===== config.mk =====
export PLATFORM = ihp-sg13g2
export DESIGN_NAME = dlfloat_result_serializer
export DESIGN_NICKNAME = d
export VERILOG_FILES = /design/src/rtl/dlfloat_pkg.sv /design/src/rtl/dlfloat_result_fifo.sv /design/src/rtl/dlfloat_result_serializer.sv
export SDC_FILE = /design/constraint.sdc
export NUM_CORES = 1
export LEC_CHECK = 0
export BUFFER_PORTS_ARGS = -buffer_cell sg13g2_buf_2
export CAP_MARGIN = 20
export CELL_PAD_IN_SITES_DETAIL_PLACEMENT = 1
export CELL_PAD_IN_SITES_GLOBAL_PLACEMENT = 2
export CORE_AREA = 18 18 144 147
export CTS_CLUSTER_SIZE = 7
export DETAILED_ROUTE_END_ITERATION = 6
export DIE_AREA = 0 0 162 165
export PLACE_DENSITY = 0.83
export SLEW_MARGIN = 40
export SYNTH_ARGS = -nofsm -noshare
export SYNTH_HDL_FRONTEND = slang
export SYNTH_SLANG_ARGS = --single-unit

===== constraint.sdc =====
create_clock -name clk -period 1.2 [get_ports clk]
set_input_delay 0.12 -clock clk [delete_from_list [all_inputs] [get_ports clk]]
set_output_delay 0.12 -clock clk [all_outputs]
set_load 0.005 [all_outputs]

===== src/rtl/dlfloat_pkg.sv =====
// Shared DLFloat16 definitions (sign 1, exponent 6, mantissa 9) and the
// serializer control-state encoding.
package dlfloat_pkg;

  localparam int DLF_W     = 16;
  localparam int DLF_EXP_W = 6;
  localparam int DLF_MAN_W = 9;

  localparam logic [DLF_W-1:0] DLF_NAN  = 16'hFFFF;
  localparam logic [DLF_W-1:0] DLF_ZERO = 16'h0000;

  typedef enum logic [1:0] {
    ST_IDLE    = 2'b00,
    ST_WAIT    = 2'b01,
    ST_CAPTURE = 2'b10
  } dlf_state_e;

endpackage


===== src/rtl/dlfloat_result_fifo.sv =====
// Synchronous register FIFO holding captured accumulator results; head is the
// oldest entry, count is the number of queued entries.
module dlfloat_result_fifo
  import dlfloat_pkg::*;
#(
  parameter int DEPTH = 4,
  parameter int WIDTH = DLF_W
) (
  input  logic                   clk,
  input  logic                   rst,
  input  logic                   push,
  input  logic                   pop,
  input  logic [WIDTH-1:0]       wr_data,
  output logic [WIDTH-1:0]       head,
  output logic [$clog2(DEPTH):0] count
);

  localparam int PTR_W = $clog2(DEPTH);
  localparam int CNT_W = PTR_W + 1;
  localparam logic [CNT_W-1:0] CNT_FULL = CNT_W'(DEPTH);

  logic [WIDTH-1:0] mem_r [DEPTH];
  logic [PTR_W-1:0] wr_ptr_r;
  logic [PTR_W-1:0] rd_ptr_r;
  logic [CNT_W-1:0] count_r;
  logic             push_ok_s;
  logic             pop_ok_s;

  // Guard against overflow/underflow even though the caller never requests them.
  assign push_ok_s = push && (count_r != CNT_FULL);
  assign pop_ok_s  = pop && (count_r != {CNT_W{1'b0}});

  // Storage array write port.
  always_ff @(posedge clk) begin
    if (push_ok_s) begin
      mem_r[wr_ptr_r] <= wr_data;
    end
  end

  // Pointer and occupancy bookkeeping; pointers wrap naturally at DEPTH.
  always_ff @(posedge clk) begin
    if (rst) begin
      wr_ptr_r <= {PTR_W{1'b0}};
      rd_ptr_r <= {PTR_W{1'b0}};
      count_r  <= {CNT_W{1'b0}};
    end else begin
      if (push_ok_s) begin
        wr_ptr_r <= wr_ptr_r + PTR_W'(1);
      end
      if (pop_ok_s) begin
        rd_ptr_r <= rd_ptr_r + PTR_W'(1);
      end
      case ({push_ok_s, pop_ok_s})
        2'b10:   count_r <= count_r + CNT_W'(1);
        2'b01:   count_r <= count_r - CNT_W'(1);
        default: count_r <= count_r;
      endcase
    end
  end

  assign head  = mem_r[rd_ptr_r];
  assign count = count_r;

endmodule


===== src/rtl/dlfloat_result_serializer.sv =====
// Counts operand pairs sent to the DLFloat16 MAC, captures each finished dot
// product, clears the MAC and streams queued results out high byte first.
module dlfloat_result_serializer
  import dlfloat_pkg::*;
#(
  parameter int VEC_LEN = 4,
  parameter int LAT     = 3,
  parameter int DEPTH   = 4
) (
  input  logic                   clk,
  input  logic                   rst,
  input  logic                   pair_valid,
  output logic                   pair_ready,
  input  logic [DLF_W-1:0]       acc_in,
  output logic                   acc_clr,
  output logic [7:0]             byte_out,
  output logic                   byte_valid,
  input  logic                   byte_ready,
  output logic                   byte_last,
  output logic [$clog2(DEPTH):0] fifo_count,
  output logic                   drop_err
);

  localparam int CNT_W  = (VEC_LEN > 1) ? $clog2(VEC_LEN) : 1;
  localparam int DLY_W  = (LAT > 1) ? $clog2(LAT) : 1;
  localparam int FCNT_W = $clog2(DEPTH) + 1;

  localparam logic [CNT_W-1:0]  PAIR_LAST = CNT_W'(VEC_LEN - 1);
  localparam logic [DLY_W-1:0]  DLY_INIT  = DLY_W'(LAT - 1);
  localparam logic [FCNT_W-1:0] FIFO_FULL = FCNT_W'(DEPTH);

  dlf_state_e        state_r;
  dlf_state_e        state_nxt_s;
  logic [CNT_W-1:0]  pair_cnt_r;
  logic [CNT_W-1:0]  pair_cnt_nxt_s;
  logic [DLY_W-1:0]  dly_r;
  logic [DLY_W-1:0]  dly_nxt_s;
  logic              phase_lo_r;
  logic              drop_err_r;
  logic              accept_s;
  logic              xfer_s;
  logic              push_s;
  logic              pop_s;
  logic [DLF_W-1:0]  head_s;
  logic [DLF_W-1:0]  head_vis_s;
  logic [FCNT_W-1:0] count_s;

  assign pair_ready = (state_r == ST_IDLE) && (count_s < FIFO_FULL);
  assign accept_s   = pair_valid && pair_ready;
  assign push_s     = (state_r == ST_CAPTURE);
  assign acc_clr    = push_s;
  assign byte_valid = (count_s != {FCNT_W{1'b0}});
  assign xfer_s     = byte_valid && byte_ready;
  assign pop_s      = xfer_s && phase_lo_r;
  assign byte_last  = byte_valid && phase_lo_r;
  assign fifo_count = count_s;
  assign drop_err   = drop_err_r;

  dlfloat_result_fifo #(
    .DEPTH (DEPTH),
    .WIDTH (DLF_W)
  ) u_fifo (
    .clk     (clk),
    .rst     (rst),
    .push    (push_s),
    .pop     (pop_s),
    .wr_data (acc_in),
    .head    (head_s),
    .count   (count_s)
  );

  // Byte selection; an empty queue presents zero rather than stale storage.
  always_comb begin
    head_vis_s = DLF_ZERO;
    if (byte_valid) begin
      head_vis_s = head_s;
    end else begin
      head_vis_s = DLF_ZERO;
    end
    byte_out = phase_lo_r ? head_vis_s[7:0] : head_vis_s[15:8];
  end

  // Next-state logic for the pair counter and the wait/capture sequencer.
  always_comb begin
    state_nxt_s    = state_r;
    pair_cnt_nxt_s = pair_cnt_r;
    dly_nxt_s      = dly_r;
    case (state_r)
      ST_IDLE: begin
        if (accept_s && (pair_cnt_r == PAIR_LAST)) begin
          pair_cnt_nxt_s = {CNT_W{1'b0}};
          dly_nxt_s      = DLY_INIT;
          state_nxt_s    = ST_WAIT;
        end else if (accept_s) begin
          pair_cnt_nxt_s = pair_cnt_r + CNT_W'(1);
        end else begin
          pair_cnt_nxt_s = pair_cnt_r;
        end
      end
      ST_WAIT: begin
        if (dly_r == {DLY_W{1'b0}}) begin
          state_nxt_s = ST_CAPTURE;
        end else begin
          dly_nxt_s = dly_r - DLY_W'(1);
        end
      end
      ST_CAPTURE: begin
        state_nxt_s = ST_IDLE;
      end
      default: begin
        state_nxt_s    = ST_IDLE;
        pair_cnt_nxt_s = {CNT_W{1'b0}};
        dly_nxt_s      = {DLY_W{1'b0}};
      end
    endcase
  end

  // Control registers, byte phase and the sticky rejected-pair flag.
  always_ff @(posedge clk) begin
    if (rst) begin
      state_r    <= ST_IDLE;
      pair_cnt_r <= {CNT_W{1'b0}};
      dly_r      <= {DLY_W{1'b0}};
      phase_lo_r <= 1'b0;
      drop_err_r <= 1'b0;
    end else begin
      state_r    <= state_nxt_s;
      pair_cnt_r <= pair_cnt_nxt_s;
      dly_r      <= dly_nxt_s;
      if (xfer_s) begin
        phase_lo_r <= ~phase_lo_r;
      end
      if (pair_valid && !pair_ready) begin
        drop_err_r <= 1'b1;
      end
    end
  end

endmodule

Word-level counts from Yosys, hierarchy flattened --
Memories as Yosys holds them, arrays and structs flattened. A register that Yosys moved wholly into a read port is not among the register bits. Index checks and enable logic that the tools add are counted. W data, S select, Z words.
Storage, ports and cells: input bits 20, bits in registers 15, word-level logic and storage cells 63, memories kept 1, output and inout port bits 16, RAM bits 64
Memory list:
- u_fifo.mem_r | words 4, bits a word 16, read ports 1, clocked after Yosys merged registers in 1, write ports 1, line dlfloat_result_fifo.sv:22 | logic [WIDTH-1:0] mem_r [DEPTH];
Operators by class: add/subtract/negate cells 6, equal/unequal tests 10, multiplexer cells 16, magnitude comparators 1, reductions and logical operators 18, bitwise operators 3
Operators by type and width (count):
- $mux W16 | 1
- $mux W2 | 8
- $logic_and A1 B1 Y1 | 9
- $mux W8 | 1
- $pmux W2 S2 | 2
- $add A2 B1 Y2 const B | 3
- $eq A2 B2 Y1 const B | 3
- $pmux W2 S3 | 1
- $pmux W3 S2 | 1
- $eq A2 B1 Y1 const B | 2
- $logic_not A2 Y1 | 2
- $ne A2 B2 Y1 const B | 2
- $reduce_and A2 Y1 | 2
- $add A3 B1 Y3 const B | 1
- $lt A3 B3 Y1 const B | 1
- $ne A3 B2 Y1 const B | 1
- $ne A3 B3 Y1 const B | 1
- $not A1 Y1 | 3
- $reduce_and A3 Y1 | 1
- $reduce_bool A3 Y1 | 1
- $sub A3 B1 Y3 const B | 1
- $mux W1 | 2
- $ne A2 B1 Y1 const B | 1
- $reduce_bool A2 Y1 | 1
- 3 further kinds | 3

Longest topological paths before layout --
Gate-level depths: netlist of run 1.
word-level depth 6, depth in mapped cells 6, gate-level depth less buffers 5

Cells and area by module --
A second synthesis of run 1 with hierarchy kept.
Unflattened totals: cell total of the unflattened synthesis 287, area, all modules 7065.3 µm²
Modules (own cells, without submodules):
- dlfloat_result_fifo | cells each 209, area each 6009.3 µm², times used 1, sequential area each 3576.2 µm²
- dlfloat_result_serializer | cells each 78, area each 1056.0 µm², times used 1, sequential area each 391.9 µm²

Least setup slack after synthesis of run 1 --
OpenSTA, ideal clock, no wires.
kind register to register, start point register state_r[1], end point memory u_fifo.mem_r[3][0] (netlist name), library setup time 0.122 ns, stages on the path, launching flop included 7, data required time 1.078 ns, slack 0.163 ns, arrival time 0.916 ns, buffers on the path 2, period minus slack after synthesis 1.037 ns, cell sequence dfrbpq_1 -> nand2b_2 -> a21oi_2 -> and3_1 -> buf_8 -> buf_8 -> mux2_1
Between the ends: cells in the longest elaborated chain, start to end 4
Ends and longest elaborated chain:
- from (decl) | line dlfloat_result_serializer.sv:32 | dlf_state_e state_r;
- from (signal assigned) | line dlfloat_result_serializer.sv:127 | state_r <= state_nxt_s;
- $eq A2 B2 Y1 | line dlfloat_result_serializer.sv:50 | assign push_s = (state_r == ST_CAPTURE);
- $logic_and A1 B1 Y1 | line dlfloat_result_fifo.sv:30 | assign push_ok_s = push && (count_r != CNT_FULL);
- $mux W1 | line dlfloat_result_fifo.sv:35 | if (push_ok_s) begin
- $mux W1 (not written as such) | line dlfloat_result_fifo.sv:36 | mem_r[wr_ptr_r] <= wr_data;
- to (decl) | line dlfloat_result_fifo.sv:22
No other way between the ends.

==> summary.txt, run 1 <==
Power
  • Logic pwr share: between 3 and 4%
  • Sequential share of power: between 60% and 70%
  • Internal power: 4.88 mW
  • Clock network fraction of total power: between 30% and 40%
  • Static Leak: between 400 and 500 nW
  • Psw: ~0.87 mW
  • PD cells: about 670 nW/um2
  • Sw frac: 15.2%
  • Peak supply drop: roughly 11 mV

Flow run
  • Max-cap violations: 0

Routing
  • Final WL: around 12 mm
  • Drt first-iter violations: 70
  • Drt wl/cell: 25.9 um
  • Routed Antenna Nets: 0
  • Drt pass-1 iters: 4
  • DRC: 0
  • Vias: roughly 2500
  • DR vias/cell: around 5.5

Worst setup path
  • Flop-to-flop setup slack: ~0.05 ns
  • Critical path's top delay family: multiplexers
  • Startpoint types: register
  • Critical-path top delay cell: mux4_1
  • Worst Path Max Fanout: 7
  • CP Capture Type: output pin
  • Max incr delay on CP: ~0.26 ns
  • WP data required: about 1.1 ns
  • WS Path Type: reg -> out
  • Worst path buffer plus inverter count: 3
  • Critical Path AT: around 1.2 ns
  • CP Cell Sequence: buf_16 > mux4_1 > a22oi_1 > inv_1 > buf_2

Yosys
  • Synth cell types: 28
  • Synth Area per Inst: approximately 25 um2
  • Register area share after synthesis: between 50% and 60%
  • Most frequent cell after synthesis: dfrbpq_1
  • Post-synthesis register bit count: 81
  • Synth cell count leaders: 81 x dfrbpq_1, 65 x mux2_1, 19 x inv_1, 16 x mux4_1, 11 x nor2_1
  • Syn Inst Count: around 270
  • Post-synth design cell area: a little under 7000 um2
  • Ranking of synthesized cells by area: dfrbpq_1 58%, mux2_1 17%, mux4_1 8.9%, buf_8 1.7%, inv_1 1.5%
  • Yosys warnings: 1
  • Dominant cell type by area after synthesis: dfrbpq_1
  • Top cell type's share of synthesized area: between 50% and 60%
  • Top_reg_cell synth: dfrbpq_1

Place
  • Pre-CTS WS: -0.00215 ns
  • HPWL after detailed placement: 8.78 mm
  • Post-Place Cells: 400
  • IO Port Bufs: 35
  • Placer's final routability congestion estimate: approximately 0.47

Die
  • Die ar.: 26700 um2
  • Die Y-Extent: 165 um
  • Initial Utilization: around 43%
  • IO Pins: 36
  • TAP cells: 0
  • Placeable Area: 15700 um2
  • Num rows: 33
  • Die X: between 150 and 200 um

STA
  • Final period utilization: 110%
  • Hold Vio Cnt, Final: 0
  • Max-slew headroom: between 90% and 100%
  • RSZ-0062 raised after global routing: yes
  • Setup violations, final: 8
  • Setup ws final: -0.124 ns
  • Max-fanout violation count: 1
  • Highest clock rate: 755 MHz
  • Fin crit period: about 1.3 ns
  • Final Slew Violations: 0
  • Worst-Margin Slew: ~0.22 ns
  • Post-Route Skew: 0.00644 ns

CTS
  • CTS root buf: buf_4
  • CTS tree: built
  • CTS Buf Count: 17
  • Clock sinks: 81
  • Worst-path clk slew: about 0.03 ns
  • Clk Latency, worst-skew pair: approximately 0.34 ns
  • Longest Clk Path Bufs: 2
  • H-tree depth: 4

Outcome
  • Outcome: complete, but fails checks
  • Violated checks: max-fanout violations, negative setup slack

Cells and area
  • Final nets: approximately 460
  • Share of cells above drive strength 1: 17.2%
  • Antenna cells: 0
  • Non-Filler Instances: 454
  • Final Util: a little over half
  • Area Growth Syn to Fin: 26.4%
  • Number of fillers in the final layout: about 980

Min path
  • Hold Path Class: in -> reg

Global route
  • First-pass GRT wire length: ~18 mm
  • Grt total ovfl: 0
  • Largest net degree at the start of global routing: 17
  • Antenna violations before repair: 0
  • Global routing usage on Metal2: between 15 and 20%
  • Number of global-route vias before repair: around 2700
  • Total track usage: a little over 6%
  • GR peak layer: Metal2
  • GRT Metal3 Usage: approximately a tenth
  • Metal4 usage: 0%
==> cell usage in the layout (no fill, tap or decap), types with 6 or more instances in the layout <==
| cell | instances |
|---|---|
| buf_2 | 45 |
| buf_1 | 16 |
| a21oi_1 | 7 |
| nor2_1 | 10 |
| dfrbpq_1 | 79 |
| tiehi | 81 |
| o21ai_1 | 8 |
| dlygate4sd3_1 | 17 |
| buf_8 | 18 |
| nand2_1 | 6 |
| inv_1 | 33 |
| a22oi_1 | 8 |
| mux2_1 | 65 |
| mux4_1 | 16 |
| nand3_1 | 9 |
==> through the flow <==
stage	TNS (ns)	power (mW)	hold WS [ns]	instance area [um2]
after detailed placement	-0.00215	3.97	0.276	7720
after CTS	-0.874	5.78	0.000129	8510
final	-0.738	5.76	0.0436	8630
after floorplan	0	3.89	0.173	7400
after global placement	0	3.96	0.266	7720
after global routing	-1.72	5.95	0.0381	8630
==> final cells by class <==
type	instances	area, um2	area share (%)
clock inverters	15	81.6	0.947
repair buffers	84	938	10.9
multi-input cells	157	2550	29.6
inverters	19	105	1.22
flip-flops and latches	81	3970	46.0
tie cells	81	588	6.82
clock buffers	17	392	4.54
==> registers in the layout (all words and copies together) (netlist names), named ones only <==
name,count
u_fifo.wr_ptr_r,2
pair_cnt_r,2
drop_err,1
state_r,2
u_fifo.count,3
phase_lo_r,1
u_fifo.rd_ptr_r,2
u_fifo.mem_r,64
dly_r,2
==> final timing paths <==
check	end	start	cells past startpoint
setup / recovery	byte_out[3]	register	5
hold / removal	phase_lo_r	byte_ready	4
setup reg to reg	u_fifo.mem_r[3][3]	state_r[0]	5
hold reg to reg	u_fifo.mem_r[1][7]	u_fifo.mem_r[1][7]	1
==> kinds of logic (layout without fill, tap and decap cells) <==
family	count (synthesis)	in the layout	synth area share [%]
multiplexers	81	81	26.2
AND/OR/NAND/NOR	45	45	5.90
flip-flops	81	81	58.2
AO/OA/AOI/OAI	27	27	4.09
other	1	81	0.106
XOR/XNOR	4	4	0.851
buffers and inverters	33	135	4.65
==> worst register-to-register path: cells and delay by family, from the launching register on <==
family / cells / stage delay [ns]
buf+inv: 1 / 0.14
simple gates: 2 / 0.36
flops: 1 / 0.21
mux: 1 / 0.18
compound gates: 1 / 0.14
==> routing by layer <==
metal | share of wire, % | wire (um) | vias up
Metal5 | 0 | 0 | -
Metal4 | 0.40 | 47 | 0
Metal3 | 44 | 5220 | 12
Metal2 | 55 | 6490 | 1136
Metal1 | - | - | 1337
==> power by group through the flow <==
stage / combinational [mW] / sequential, mW / clock [mW]
5_1_grt: 0.244 / 3.76 / 1.95
2_1_floorplan: 0.123 / 3.77 / 0
3_5_place_dp: 0.181 / 3.79 / 0
6_report: 0.220 / 3.75 / 1.79
4_1_cts: 0.209 / 3.75 / 1.82
3_3_place_gp: 0.177 / 3.78 / 0
==> what timing repair did <==
action | CTS | global route
endpoints found under the hold margin | 39 | 9
resized for setup | 16 | 10
endpoints found under the setup margin | 20 | 65
hold buffers | 13 | 4
setup buffers | 1 | 4
pin swaps | 7 | 2
Power figures use the tool's default switching activity.
==> inputs of run 2 (changes only) <==
--- a/config.mk
+++ b/config.mk
@@ -9,12 +9,14 @@
 export CAP_MARGIN = 20
 export CELL_PAD_IN_SITES_DETAIL_PLACEMENT = 1
 export CELL_PAD_IN_SITES_GLOBAL_PLACEMENT = 2
-export CORE_AREA = 18 18 144 147
+export CORE_AREA = 18 18 145 148
+export CTS_BUF_LIST = sg13g2_buf_4 sg13g2_buf_8
 export CTS_CLUSTER_SIZE = 7
 export DETAILED_ROUTE_END_ITERATION = 6
-export DIE_AREA = 0 0 162 165
-export PLACE_DENSITY = 0.83
+export DIE_AREA = 0 0 163 166
+export PLACE_DENSITY = 0.85
 export SLEW_MARGIN = 40
 export SYNTH_ARGS = -nofsm -noshare
 export SYNTH_HDL_FRONTEND = slang
+export SYNTH_HIERARCHICAL = 1
 export SYNTH_SLANG_ARGS = --single-unit
==> run 2 against run 1 <==
The flow still finishes with violations (max-fanout violations, negative setup slack). Power rose by 1.1%. Worst setup slack improved by 0.057 ns. Worst hold slack got worse by 0.032 ns. Clock power barely moved. Synthesized cell count rose by 5.5%. Critical path depth did not move. Synthesized area rose by 3.6%. Cell area rose by 2.8%. Sequential power barely moved. Critical path type unchanged.
==> summary.txt, run 2 <==
Worst setup path
  • Worst path buffer plus inverter count: 2 (was 3)
  • Reg-to-Reg End: u_fifo/count[1] (was u_fifo.mem_r[3][3])
  • Worst reg-to-reg path cell count: 8 (was 5)
  • Critical-path top delay cell: mux4_1 (unchanged)
  • Flop-to-flop setup slack: 0.09 ns (was 0.05 ns)
  • CP Cell Sequence: buf_8 > mux4_1 > nand2b_1 > a21oi_2 > buf_2 (was buf_16 > mux4_1 > a22oi_1 > inv_1 > buf_2)
  • Critical Path Stages: 5 (unchanged)
  • WS Path Type: reg -> out (unchanged)
  • WP data required: 1.08 ns (about the same)
  • CP Capture Point: byte_out[4] (was byte_out[3])
  • Startpoint types: register (unchanged)
  • Critical Path AT: 1.15 ns (was 1.20 ns)
  • CP Capture Type: output pin (unchanged)
  • Worst Path Max Fanout: 6 (was 7)
  • Max incr delay on CP: 0.25 ns (was 0.26 ns)
  • RR Startpoint: u_fifo/count[2] (was state_r[0])
  • Critical path's top delay family: multiplexers (unchanged)

Yosys
  • Multiplexer area fraction after synthesis: 25.6% (was 26.2%)
  • Synth Area per Inst: 24.6 um2 (was 25.1 um2)
  • Compound-Gate Fraction of Synth Area: 3.60% (was 4.09%)
  • Dominant cell type by area after synthesis: dfrbpq_1 (unchanged)
  • Post-synthesis simple-gate area fraction: 9.14% (was 5.90%)
  • XOR/XNOR Fraction of Synth Area: 0.822% (was 0.851%)
  • Synth cell types: 31 (was 28)
  • Most frequent cell after synthesis: dfrbpq_1 (unchanged)
  • Register area share after synthesis: 56.2% (was 58.2%)
  • Main combinational cell family by area after synthesis: multiplexers (unchanged)
  • Top_reg_cell synth: dfrbpq_1 (unchanged)
  • Ranking of synthesized cells by area: dfrbpq_1 56%, mux2_1 14%, mux4_1 8.6%, mux2_2 3.4%, a21oi_1 2.3% (was dfrbpq_1 58%, mux2_1 17%, mux4_1 8.9%, buf_8 1.7%, inv_1 1.5%)
  • Top cell type's share of synthesized area: 56.2% (was 58.2%)
  • Post-synth design cell area: 7070 um2 (was 6820 um2)
  • Yosys warnings: 4 (was 1)
  • Syn Inst Count: 287 (was 272)
  • Post-synthesis register bit count: 81 (unchanged)
  • Synth cell count leaders: 81 x dfrbpq_1, 53 x mux2_1, 18 x a21oi_1, 16 x mux4_1 (was 81 x dfrbpq_1, 65 x mux2_1, 19 x inv_1, 16 x mux4_1, 11 x nor2_1)

Routing
  • Final WL: 11.8 mm (about the same)
  • Drt pass-1 iters: 4 (unchanged)
  • Vias: 2525 (was 2485)
  • Drt wl/cell: 25.2 um (was 25.9 um)
  • DR vias/cell: 5.38 (was 5.47)
  • Routed Antenna Nets: 0 (unchanged)
  • DRC: 0 (unchanged)
  • Drt first-iter violations: 87 (was 70)

CTS
  • Clk Latency, worst-skew pair: 0.34 ns (about the same)
  • CTS root buf: buf_4 (unchanged)
  • H-tree depth: 4 (unchanged)
  • Worst-path clk slew: 0.03 ns (about the same)
  • Longest Clk Path Bufs: 2 (unchanged)
  • CTS Buf Count: 17 (unchanged)
  • Clock sinks: 81 (unchanged)
  • CTS tree: built (unchanged)

Die
  • TAP cells: 0 (unchanged)
  • Initial Utilization: 43.4% (was 43.5%)
  • Num rows: 34 (was 33)
  • Die ar.: 27100 um2 (was 26700 um2)
  • Die X: 163 um (was 162 um)
  • Die Y-Extent: 166 um (was 165 um)
  • IO Pins: 36 (unchanged)
  • Placeable Area: 16300 um2 (was 15700 um2)

STA
  • Worst-Margin Slew: 0.194 ns (was 0.219 ns)
  • Highest clock rate: 789 MHz (was 755 MHz)
  • Max-slew headroom: 92.3% (was 91.3%)
  • Hold Vio Cnt, Final: 0 (unchanged)
  • Final Slew Violations: 0 (unchanged)
  • Fin crit period: 1.27 ns (was 1.32 ns)
  • RSZ-0062 raised after global routing: yes (unchanged)
  • Setup violations, final: 8 (unchanged)
  • Post-Route Skew: 0.00311 ns (was 0.00644 ns)
  • Setup ws final: -0.0676 ns (was -0.124 ns)
  • Max-fanout violation count: 1 (unchanged)
  • Final period utilization: 106% (was 110%)
  • Setup TNS: -0.321 ns (was -0.738 ns)

Place
  • IO Port Bufs: 35 (unchanged)
  • Pre-CTS WS: 0.0369 ns (was -0.00215 ns)
  • Placer's final routability congestion estimate: 0.454 (was 0.469)
  • HPWL after detailed placement: 8.86 mm (was 8.78 mm)

Power
  • Static Leak: 480 nW (was 453 nW)
  • Peak supply drop: 5.03 mV (was 11.1 mV)
  • PD cells: 657 nW/um2 (was 668 nW/um2)

Cells and area
  • Number of flip-flops in the largest register: 64 (unchanged)
  • Area Growth Syn to Fin: 25.4% (was 26.4%)
  • Share of cells above drive strength 1: 22.2% (was 17.2%)
  • Most common cell after layout, fill and taps aside: tiehi (unchanged)
  • Most frequent cells in the layout: 81 x tiehi, 76 x dfrbpq_1, 53 x mux2_1 (was 81 x tiehi, 79 x dfrbpq_1, 65 x mux2_1)
  • Final nets: 476 (was 461)
  • Antenna cells: 0 (unchanged)
  • Number of fillers in the final layout: 993 (was 975)
  • Top reg by flops: u_fifo/mem_r (was u_fifo.mem_r)

Global route
  • Largest net degree at the start of global routing: 17 (unchanged)
  • First-pass GRT wire length: 19.3 mm (was 18.2 mm)
  • Number of global-route vias before repair: 2908 (was 2740)
  • Total track usage: 6.27% (was 6.18%)
  • Antenna violations before repair: 0 (unchanged)
  • Grt total ovfl: 0 (unchanged)

Flow run
  • Max-cap violations: 0 (unchanged)

Min path
  • Hold Path Class: in -> reg (unchanged)

Outcome
  • Outcome: complete, but fails checks (unchanged)
  • Violated checks: max-fanout violations, negative setup slack (unchanged)
==> run 2: cell types whose count changed after synthesis, moves of 5 or more <==
cell | previous run | this run
nand2b_1 | 1 | 14
nand3_1 | 9 | 4
mux2_2 | 0 | 12
inv_1 | 19 | 6
a21oi_1 | 7 | 18
mux2_1 | 65 | 53
nor2b_1 | 0 | 6
a22oi_1 | 8 | 0
==> run 2: per-stage QoR <==
| stage | cell area, um2 | util [%] | cells | power, mW | hold WS, ns |
|---|---|---|---|---|---|
| 2_1_floorplan | 7660 | - | 366 | 3.95 | 0.173 |
| 3_3_place_gp | 7960 | 48.9 | 417 | 4.02 | 0.282 |
| 3_5_place_dp | 7960 | 48.9 | 417 | 4.02 | 0.279 |
| 4_1_cts | 8760 | 53.8 | 465 | 5.87 | 0.00507 |
| 5_1_grt | 8860 | 54.4 | 469 | 6.03 | 0.00170 |
| 6_report | 8860 | 54.4 | 469 | 5.82 | 0.0115 |
==> run 2: worst min-delay path by stage <==
stage                   start                 end  slack [ns]  cells after the start
floorplan                 rst     u_fifo/count[0]        0.17                      1
global placement     drop_err            drop_err        0.28                      2
detailed placement        rst       pair_cnt_r[1]        0.28                      2
CTS                 acc_in[9]  u_fifo/mem_r[3][9]       0.005                      2
global route        acc_in[9]  u_fifo/mem_r[1][9]       0.002                      2
finish              acc_in[9]  u_fifo/mem_r[1][9]        0.01                      2
==> run 2: worst register-to-register path, stage by stage (launching register included) <==
cell and delay, ns:
dfrbpq_2 0.22, nor3_2 0.07, inv_4 0.03, and2_1 0.09
and2_2 0.15, inv_4 0.04, and3_2 0.10, a221oi_1 0.17
nor2b_1 0.13
==> run 2: power breakdown <==
part	total (mW)	switching (mW)	internal (mW)
Clock	1.80	0.755	1.04
Combinational	0.239	0.0954	0.143
Sequential	3.78	0.0335	3.75
==> run 2: area by class of cell <==
class,count,area (um2),share of cell area (%)
inverters,7,49.0,0.553
clock inverters,15,81.6,0.921
flip-flops and latches,81,3980,44.9
repair buffers,86,983,11.1
clock buffers,17,392,4.42
multi-input cells,182,2790,31.5
tie cells,81,588,6.63
==> run 2: repair_timing <==
action                                 CTS  global route
hold buffers                            16             1
gates resized for setup                 14            17
endpoints found under the hold margin   36             1
pin swaps                                3             5
setup endpoints to repair                8            49
setup buffers                            0             3
==> run 2: cells by family after synthesis <==
kind of cell / after synthesis
muxes: 81
DFF: 81
and+or+nand+nor: 70
AOI/OAI and AO/OA: 27
buffers and inverters: 22
xor gates and xnor gates: 4
other: 2
==> run 2: per-layer routing <==
metal / part of all wire (%) / vias up / wire, um / global-route usage, %
Metal1: - / 1377 / - / -
Metal2: 58 / 1139 / 6880 / 15.9
Metal5: 0 / - / 0 / 0
Metal4: 0.26 / 0 / 31 / 0
Metal3: 42 / 9 / 4910 / 9.82
